<file path="config.mk">
export PLATFORM = ihp-sg13g2
export DESIGN_NAME = sync_fifo_thresh
export DESIGN_NICKNAME = d
export VERILOG_FILES = /design/src/rtl/sync_fifo_pkg.sv /design/src/rtl/fifo_ram_2p.sv /design/src/rtl/sync_fifo_thresh.sv
export SDC_FILE = /design/constraint.sdc
export NUM_CORES = 1
export LEC_CHECK = 0
export BUFFER_PORTS_ARGS = -buffer_cell sg13g2_buf_2
export CORE_MARGIN = 20
export CORE_UTILIZATION = 23
export CTS_CLUSTER_SIZE = 6
export DETAILED_ROUTE_END_ITERATION = 6
export PLACE_DENSITY = 0.4
export SLEW_MARGIN = 5
export SYNTH_ARGS = -nofsm -noshare
export SYNTH_HDL_FRONTEND = slang
export SYNTH_SLANG_ARGS = --single-unit
</file>
<file path="constraint.sdc">
create_clock -name clk -period 1.6 [get_ports clk]
set_input_delay 0.08 -clock clk [delete_from_list [all_inputs] [get_ports clk]]
set_output_delay 0.08 -clock clk [all_outputs]
set_load 0.005 [all_outputs]
</file>
<file path="src/rtl/sync_fifo_pkg.sv">
// sync_fifo_pkg: width helpers and parameter legality check for sync_fifo_thresh.
package sync_fifo_pkg;
  function automatic int fifo_aw(input int depth);
    return (depth < 2) ? 1 : $clog2(depth);
  endfunction
  function automatic int fifo_cw(input int depth);
    return $clog2(depth + 1);
  endfunction
  function automatic bit fifo_params_ok(input int depth, input int af, input int ae);
    return (depth >= 2) && (ae >= 0) && (ae < af) && (af <= depth);
  endfunction
endpackage

</file>
<file path="src/rtl/fifo_ram_2p.sv">
// fifo_ram_2p: DEPTH x DW storage, one synchronous write port, one asynchronous read port.
module fifo_ram_2p #(
  parameter int DEPTH = 24,
  parameter int DW    = 8,
  parameter int AW    = 5
) (
  input  logic          clk,
  input  logic          we,
  input  logic [AW-1:0] wa,
  input  logic [DW-1:0] wd,
  input  logic [AW-1:0] ra,
  output logic [DW-1:0] rd
);
  logic [DW-1:0] mem [DEPTH];
  always_ff @(posedge clk)
    if (we) mem[wa] <= wd;
  assign rd = mem[ra];
endmodule

</file>
<file path="src/rtl/sync_fifo_thresh.sv">
// sync_fifo_thresh: single-clock FIFO with count, almost flags, sticky errors and flush.
// Define SYNC_FIFO_THRESH_FWFT_EN for first-word-fall-through reads; default is registered read.
module sync_fifo_thresh
  import sync_fifo_pkg::*;
#(
  parameter int DEPTH    = 24,
  parameter int DW       = 8,
  parameter int AF_LEVEL = DEPTH - 2,
  parameter int AE_LEVEL = 2,
  localparam int CW      = fifo_cw(DEPTH)
) (
  input  logic          clk,
  input  logic          rst_b,
  input  logic          clr,
  input  logic          wren,
  input  logic [DW-1:0] datain,
  input  logic          rden,
  output logic [DW-1:0] dataout,
  output logic          dout_vld,
  output logic [CW-1:0] count,
  output logic          full,
  output logic          empty,
  output logic          almost_full,
  output logic          almost_empty,
  output logic          overflow,
  output logic          underflow
);
  localparam int AW = fifo_aw(DEPTH);
  if (!fifo_params_ok(DEPTH, AF_LEVEL, AE_LEVEL)) begin : g_bad_params
    $error("sync_fifo_thresh: illegal DEPTH/AF_LEVEL/AE_LEVEL combination");
  end
  logic [AW-1:0] wr_ptr_q, wr_ptr_d, rd_ptr_q, rd_ptr_d;
  logic [CW-1:0] count_q, count_d;
  logic          ovf_q, ovf_d, unf_q, unf_d;
  logic          wr_ok, rd_ok;
  logic [DW-1:0] rd_data;
  assign full         = count_q == CW'(DEPTH);
  assign empty        = count_q == '0;
  assign almost_full  = count_q >= CW'(AF_LEVEL);
  assign almost_empty = count_q <= CW'(AE_LEVEL);
  assign count        = count_q;
  assign overflow     = ovf_q;
  assign underflow    = unf_q;
  assign wr_ok        = wren && !full && !clr;
  assign rd_ok        = rden && !empty && !clr;
  // Pointers wrap explicitly at DEPTH-1 since DEPTH need not be a power of two.
  always_comb begin
    wr_ptr_d = clr ? '0 : !wr_ok ? wr_ptr_q : (wr_ptr_q == AW'(DEPTH - 1)) ? '0 : wr_ptr_q + AW'(1);
    rd_ptr_d = clr ? '0 : !rd_ok ? rd_ptr_q : (rd_ptr_q == AW'(DEPTH - 1)) ? '0 : rd_ptr_q + AW'(1);
    count_d  = clr ? '0 : (wr_ok && !rd_ok) ? count_q + CW'(1) : (rd_ok && !wr_ok) ? count_q - CW'(1) : count_q;
    ovf_d    = !clr && (ovf_q || (wren && full));
    unf_d    = !clr && (unf_q || (rden && empty));
  end
  always_ff @(posedge clk or negedge rst_b)
    if (!rst_b) begin
      wr_ptr_q <= '0;
      rd_ptr_q <= '0;
      count_q  <= '0;
      ovf_q    <= 1'b0;
      unf_q    <= 1'b0;
    end else begin
      wr_ptr_q <= wr_ptr_d;
      rd_ptr_q <= rd_ptr_d;
      count_q  <= count_d;
      ovf_q    <= ovf_d;
      unf_q    <= unf_d;
    end
  fifo_ram_2p #(.DEPTH(DEPTH), .DW(DW), .AW(AW)) u_ram (
    .clk (clk),
    .we  (wr_ok),
    .wa  (wr_ptr_q),
    .wd  (datain),
    .ra  (rd_ptr_q),
    .rd  (rd_data)
  );
`ifdef SYNC_FIFO_THRESH_FWFT_EN
  assign dataout  = rd_data;
  assign dout_vld = !empty;
`else
  logic [DW-1:0] dout_q, dout_d;
  logic          vld_q, vld_d;
  always_comb begin
    dout_d = rd_ok ? rd_data : dout_q;
    vld_d  = rd_ok;
  end
  always_ff @(posedge clk or negedge rst_b)
    if (!rst_b) begin
      dout_q <= '0;
      vld_q  <= 1'b0;
    end else begin
      dout_q <= dout_d;
      vld_q  <= vld_d;
    end
  assign dataout  = dout_q;
  assign dout_vld = vld_q;
`endif
endmodule

</file>
; Word level (Yosys, flattened, before mapping)
; Memory sizes are Yosys's and may differ from the RTL's. A register that Yosys moved wholly into a read port is not among the register bits.
; Cells that the tools add are included.
[classes]
n_addsub = 4
order_cmp = 2
n_eq_ne = 3
mux = 11
n_reduce_logical = 22
[op_table]
columns = operator, n
row1 = 2-to-1 mux 5 bit, 9
row2 = adder 5 x 1 -> 5 bit (second input constant), 3
row3 = equality test 5 bit (second input constant), 3
row4 = logical AND 1 bit, 10
row5 = zero test 1 bit, 6
row6 = greater-or-equal comparator 5 bit (second input constant), 1
row7 = <= comparator 5 x 2 -> 1 bit (second input constant), 1
row8 = zero test 5 bit, 1
row9 = subtractor 5 x 1 -> 5 bit (second input constant), 1
row10 = nonzero test 2 bit, 2
row11 = nonzero test 3 bit, 1
row12 = logical OR 1 bit, 2
row13 = 2-to-1 mux 1 bit, 2
[totals]
regBits = 18
ram_bits = 192
out_inout_bits = 20
word_cells = 49
n_memories = 1
[mem_list]
columns = name, depth, word_bits, rd, rd_clocked_by_memory_dff, write_ports, line
row1 = u_ram.mem, 24, 8, 1, 1, 1, fifo_ram_2p.sv:14  ; logic [DW-1:0] mem [DEPTH];

; Logic depth before layout (Yosys ltp)
; Gate-level depths: netlist of run 1.
[logic_depth]
depth_word = 9
depth_mapped = 8

; Modules after synthesis
; Synthesis of run 1 repeated with hierarchy kept, for this count alone.
[unflattened]
cells_unflattened = 771
hier_area_um2 = 19439.4
[modules_own_cells]
columns = module, instances, cells_per_inst, area_per_inst_um2, seq_area_each_um2
row1 = fifo_ram_2p, 1, 653, 17162.4, 9405.8
row2 = sync_fifo_thresh, 1, 118, 2277.0, 1273.7

; Worst setup path after synthesis of run 1
; OpenSTA, ideal clock, no wires.
[synth_path]
path_kind = register to register
from = register count_q[3] (netlist: count[3])
to = memory u_ram.mem[2][0]
setup_ns = 0.122
arrival_ns = 1.097
required_ns = 1.478
slack_ns = 0.380
path_stages_with_launch = 9
cell_sequence = dfrbpq_1 -> buf_8 -> and2_2 -> a21oi_2 -> buf_8 -> nand3_1 -> nor4_2 -> buf_4 -> mux2_1
[synth_via]
elab_chain_cells = 6
[synth_lines]
columns = item, line
row1 = start: declaration, sync_fifo_thresh.sv:33  ; logic [CW-1:0] count_q, count_d;
row2 = start signal: assignment, sync_fifo_thresh.sv:64  ; count_q <= count_d;
row3 = equality test 5 bit, sync_fifo_thresh.sv:37  ; assign full = count_q == CW'(DEPTH);
row4 = zero test 1 bit, sync_fifo_thresh.sv:44  ; assign wr_ok = wren && !full && !clr;
row5 = logical AND 1 bit (2 in series), sync_fifo_thresh.sv:44
row6 = 2-to-1 mux 1 bit, fifo_ram_2p.sv:16  ; if (we) mem[wa] <= wd;
row7 = 2-to-1 mux 1 bit (implied by the code), fifo_ram_2p.sv:16
row8 = end: declaration, fifo_ram_2p.sv:14
; Every way passes these cells.

; Worst setup path after layout of run 1
[layout_path]
from = input port wren
to = memory u_ram.mem[1][2]
[layout_via]
elab_chain_cells = 4
[layout_lines]
columns = item, line
row1 = start: declaration, sync_fifo_thresh.sv:15  ; input logic wren,
row2 = logical AND 1 bit (2 in series), sync_fifo_thresh.sv:44
row3 = 2-to-1 mux 1 bit, fifo_ram_2p.sv:16
row4 = 2-to-1 mux 1 bit (implied by the code), fifo_ram_2p.sv:16
; Every way passes these cells.

==> impl_metrics.json, run 1 <==
{
  "outcome": "finished clean",
  "synthCells": 854,
  "grt_pass1_wl_um": 59200,
  "grt_overflow_total": 0,
  "grt_max_degree": 9,
  "syn_to_final_growth_pct": 21.8,
  "crit_arrival_ps": 1630,
  "stdcell_count": 1159,
  "start_util_pct": 23.4,
  "num_tap_cells": 0,
  "switchingPower_mw": 3.31,
  "p_total_mw": 17.1,
  "rsz0062_at_grt": "false",
  "max-cap-violations": 0,
  "htree_levels": 3,
  "ant_nets": 0,
  "layout.cells.most_common_list": "mux2_1, dfrbpq_1, tiehi, nor2_1, buf_1",
  "cts_root_buf": "buf_16",
  "cts_tree": "built",
  "slew_headroom_pct": 76.6,
  "dpl-instance-area_um2": 21000,
  "ys_ff_latch": 218,
  "endpoint_kind": "flip-flop",
  "synth-seq-area-share_pct": 55.7,
  "fanout_violations": 0,
  "pwr-share-comb_pct": 14.4,
  "dp_slack_ps": 87.2,
  "max_slew.worst_pin.slew_ps": 586,
  "vias": 6649,
  "row_count": 75,
  "syn_avg_cell_area_um2": 22.5,
  "cts-buffers-inserted": 46,
  "powerDensity_nw_per_um2": 733,
  "first_global_vias": 7480,
  "slew_violations": 0,
  "core_um2": 81800,
  "hold_viol_final": 0,
  "die_w_um": 329,
  "avgViaCountPerCell": 5.74,
  "cts.clk_slew.worst_paths_ps": 20,
  "ys.flop_type": "dfrbpq_1",
  "finalNetCount": 1170,
  "skew_ps": 9.65,
  "drt_iter0_markers": 235,
  "setup_viol": 0,
  "gp_congestion": 0.464,
  "drc": 0,
  "io_buffers": 32,
  "setup_tns_ps": 0,
  "dr_wl_metal3_um": 20500,
  "dp_hpwl_um": 30700,
  "p_clk_share_pct": 37.4,
  "die_y_um": 329,
  "hold_ws_ps": 90.1,
  "hold_path.class": "primary input to asynchronous set/reset pin",
  "worstSetupStartpointType": "primary input",
  "syn_area_um2": 19200,
  "metal2_length_um": 20300,
  "postLayoutCoreUtil_pct": 28.5,
  "power_frac_seq_pct": 48.2,
  "place_inst": 1104,
  "fmax_mhz": 673,
  "p_leak_nw": 3790,
  "clock_sinks": 218,
  "clockBufferDepth": 3,
  "ys.warnings.count": 1,
  "synth_cell_type_count": 33,
  "worst_ep_required_time_ps": 1740,
  "first_pass_iters": 4,
  "antenna_found_initial": 0,
  "period_minus_slack_ps": 1490,
  "fillers": 5391,
  "num_io_pins": 33,
  "wl_metal4_um": 212,
  "p_int_mw": 13.8,
  "final_common_cell": "mux2_1",
  "ir_worst_vdd_uv": 8380,
  "sw_frac_of_total_pct": 19.3,
  "dieArea_um2": 108000,
  "wl_per_cell_um": 35.4,
  "wl_um": 41000,
  "clk_latency_ps": 270,
  "antennaDiodeCount": 0,
  "fin_crit_sh_pct": 92.9,
  "grt_usage_pct": 5.02,
  "fin_area_um2": 23300,
  "layout-drive-gt1-share_pct": 12.0,
  "cp_max_fo": 8,
  "crit_type": "primary input to flip-flop",
  "fin_ws_ps": 114
}
-- layer usage --
metal | vias to the layer above | part of all wire [%] | global-route usage, %
Metal5 | - | 0 | 0
Metal4 | 0 | 0.52 | 0
Metal3 | 38 | 50 | 9.27
Metal2 | 3034 | 50 | 10.9
Metal1 | 3577 | - | -
-- worst max-delay path, cell delays in order --
cell           delay, ps
dlygate4sd3_1        340
buf_2                 90
inv_1                 50
a21o_1               160
nor4_2               140
nand3_1              520
mux2_1               240
-- state kept, by name, summed over array words and instances (netlist names) --
register   count
u_ram.mem    192
dataout        8
count          5
rd_ptr_q       5
wr_ptr_q       5
dout_vld       1
overflow       1
underflow      1
-- final cells by class --
type / instances / area, um^2 / share of cell area [%]
timing repair buffer: 154 / 1410 / 6.05
tie: 192 / 1390 / 5.97
inverter: 14 / 76.2 / 0.326
clock buffer: 49 / 2220 / 9.52
sequential: 218 / 10700 / 45.7
multi-input combinational: 531 / 7550 / 32.3
clock inverter: 1 / 10.9 / 0.0466
-- path summary, 6_finish.rpt --
kind                                 from          endpoint  slack [ps]  cells after the start
worst min-delay path                rst_b        dataout[5]          90                      1
worst max-delay path                 wren   u_ram.mem[1][2]         110                      7
min in group clk                datain[3]  u_ram.mem[11][3]          90                      2
worst max register to register   count[3]   u_ram.mem[1][2]         130                      5
max in group asynchronous           rst_b        dataout[0]        1170                      2
worst min register to register  underflow         underflow         290                      2
-- power groups by stage --
stage	clock [mW]	sequential, mW	combinational (mW)
after detailed placement	0	8.33	2.51
after global placement	0	8.32	2.53
after CTS	6.48	8.27	2.53
after floorplan	0	8.22	1.72
final	6.41	8.26	2.46
after global routing	6.70	8.30	2.72
-- logic make-up after synthesis --
group,share of synthesized area (%)
DFF,55.7
other,0.0379
muxes,28.0
buffers and inverters,4.91
AOI/OAI and AO/OA,2.42
and+or+nand+nor,8.41
xor gates and xnor gates,0.530
-- what timing repair did --
action | 4_1_cts | 5_1_grt
setup buffers | 0 | 3
endpoints found under the hold margin | 2 | 0
resized for setup | 0 | 2
endpoints found under the setup margin | 0 | 25
hold buffers | 2 | 0
-- synth_stat cells, types with 2 or more instances --
library cell / instances / area, um^2
mux2_1: 279 / 5060
nand2_1: 14 / 102
or2_1: 2 / 18.1
nor2b_1: 14 / 127
buf_4: 16 / 232
dfrbpq_1: 218 / 10700
and2_1: 3 / 27.2
buf_8: 3 / 70.8
nor4_1: 25 / 272
mux4_1: 8 / 305
a21oi_1: 19 / 172
inv_1: 14 / 76.2
nor4_2: 3 / 65.3
nor2_1: 94 / 682
xnor2_1: 6 / 87.1
nand2b_1: 5 / 45.4
nor3_1: 11 / 99.8
buf_1: 45 / 327
nand4_1: 2 / 21.8
nand3_1: 8 / 72.6
buf_2: 26 / 236
o21ai_1: 28 / 254
(Power assumes the default switching activity.)
==> run 2, diff against run 1 <==
SETUP_SLACK_MARGIN = 0.2   (was not set)
==> impl_metrics.json, run 2 (synthesis gave the netlist of run 1 again) <==
{
  "grt_use_metal3_pct": 9.26,
  "sw_frac_of_total_pct": 19.4,
  "fin_ws_ps": 253,
  "first_pass_iters": 4,
  "slew_headroom_pct": 87.1,
  "avgViaCountPerCell": 5.72,
  "p_leak_nw": 3770,
  "grt.busiest_layer": "Metal2",
  "slowest_stage": "dlygate4sd3_1",
  "cp_top_family": "buffers and inverters",
  "fmax_mhz": 742,
  "ir_worst_vdd_uv": 8670,
  "path_buf_inv": 5,
  "start_util_pct": 23.4,
  "power_frac_seq_pct": 47.9,
  "crit_arrival_ps": 1490,
  "antenna_found_initial": 0,
  "setup_viol": 0,
  "r2r_slack_ps": 270,
  "htree_levels": 3,
  "clockBufferDepth": 3,
  "grt_usage_pct": 5.04,
  "worst_ep_required_time_ps": 1740,
  "slew_violations": 0,
  "grt_max_degree": 9,
  "die_y_um": 329,
  "top_register": "u_ram.mem",
  "period_minus_slack_ps": 1350,
  "timing.rr.end": "u_ram.mem[23][3]",
  "metal4_usage_pct": 0,
  "max_slew.worst_pin.slew_ps": 324,
  "largest_register_ffs": 192,
  "cts_root_buf": "buf_16",
  "core_um2": 81800,
  "rsz0062_at_grt": "true",
  "ant_nets": 0,
  "wl_per_cell_um": 35.3,
  "setup_tns_ps": 0,
  "cts_tree": "built",
  "fillers": 5377,
  "grt_pass1_wl_um": 59400,
  "multi_input_area_um2": 7680,
  "num_tap_cells": 0,
  "endpoint_kind": "flip-flop",
  "first_global_vias": 7519,
  "wl_um": 41200,
  "skew_ps": 9.24,
  "grt_overflow_total": 0,
  "final_common_cell": "mux2_1",
  "p_clk_share_pct": 37.1,
  "switchingPower_mw": 3.35,
  "pwr-share-comb_pct": 15.0,
  "die_w_um": 329,
  "crit_chain": "dlygate4sd3_1 > buf_2 > inv_1 > a21oi_2 > buf_1 > nand3_1 > nor2_1 > buf_2 > mux2_1",
  "p_int_mw": 13.9,
  "cts.clk_slew.worst_paths_ps": 20,
  "hold_viol_final": 0,
  "num_io_pins": 33,
  "clock_sinks": 218,
  "drt_iter0_markers": 270,
  "crit_top_cell": "buf_2",
  "dp_hpwl_um": 30700,
  "fin_crit_sh_pct": 84.2,
  "fanout_violations": 0,
  "antennaDiodeCount": 0,
  "io_buffers": 32,
  "layout.cells.most_common_list": "mux2_1, dfrbpq_1, tiehi, nor2_1, buf_1",
  "gp_congestion": 0.464,
  "worstSetupStartpointType": "primary input",
  "clk_latency_ps": 270,
  "hold_path.class": "primary input to asynchronous set/reset pin",
  "grt_use_metal2_pct": 11.0,
  "r2r_start": "count[3]",
  "max_stage_delay_ps": 340,
  "dieArea_um2": 108000,
  "layout-drive-gt1-share_pct": 14.1,
  "cts-buffers-inserted": 46,
  "regArea_um2": 10700,
  "syn_to_final_growth_pct": 23.4,
  "ff2ff_path_depth": 7,
  "outcome": "finished clean",
  "finalNetCount": 1179,
  "drc": 0,
  "powerDensity_nw_per_um2": 729,
  "dp_slack_ps": 87.2,
  "cp_max_fo": 8,
  "vias": 6677,
  "crit_type": "primary input to flip-flop",
  "row_count": 75,
  "max-cap-violations": 0
}
-- run 2: cell count changes in the layout (fill, tap and decap cells not counted), moves of 2 or more --
cell	delta
nor4_1	-10
buf_8	+4
nor4_2	+10
buf_2	-2
buf_4	+8
nand2_2	+3
nand2_1	-3
-- run 2: routing by layer --
| metal | share of wire [%] | wire length [um] |
|---|---|---|
| Metal5 | 0 | 0 |
| Metal4 | 0.61 | 252 |
| Metal3 | 50 | 20500 |
| Metal2 | 50 | 20500 |
-- run 2: power groups by stage --
| stage | registers [mW] | clock network, mW | logic [mW] |
|---|---|---|---|
| after floorplan | 8.22 | 0 | 1.72 |
| after global placement | 8.32 | 0 | 2.53 |
| after detailed placement | 8.33 | 0 | 2.51 |
| after CTS | 8.27 | 6.48 | 2.59 |
| after global routing | 8.30 | 6.70 | 2.85 |
| final | 8.26 | 6.40 | 2.59 |
-- run 2: metrics by stage --
stage | hold slack [ps] | utilization, % | cell area, um^2 | cells | total power, mW
2_1_floorplan | 177 | - | 20600 | 1045 | 9.93
3_3_place_gp | 279 | 25.7 | 21000 | 1104 | 10.9
5_1_grt | 55.0 | 28.9 | 23700 | 1168 | 17.8
4_1_cts | 52.0 | 28.7 | 23400 | 1162 | 17.3
3_5_place_dp | 288 | 25.7 | 21000 | 1104 | 10.8
6_report | 92.0 | 28.9 | 23700 | 1168 | 17.3
-- run 2: how the worst max path moves through the flow --
| stage | start | end | slack [ps] | cells past startpoint |
|---|---|---|---|---|
| 2_1_floorplan | count[3] | u_ram.mem[2][0] | 380 | 8 |
| 3_3_place_gp | count[4] | u_ram.mem[6][3] | 80 | 6 |
| 3_5_place_dp | rd_ptr_q[2] | dataout[7] | 90 | 7 |
| 4_1_cts | rd_ptr_q[0] | dataout[7] | 160 | 8 |
| 5_1_grt | count[4] | u_ram.mem[23][0] | 140 | 7 |
| 6_report | wren | u_ram.mem[23][3] | 250 | 9 |
-- run 2: cell type report --
type	count	share of cell area [%]
clock inverter	1	0.0460
clock buffer	49	9.39
inverter	14	0.322
multi-input combinational	531	32.4
timing repair buffer	163	6.76
sequential	218	45.1
tie	192	5.89
-- run 2: repair_timing --
item                                    CTS  global route
setup buffers                             6             6
hold buffers                              2             0
endpoints found under the setup margin   56           117
gates resized for setup                  11            26
hold endpoints to repair                  2             0
pin swaps                                 3             2
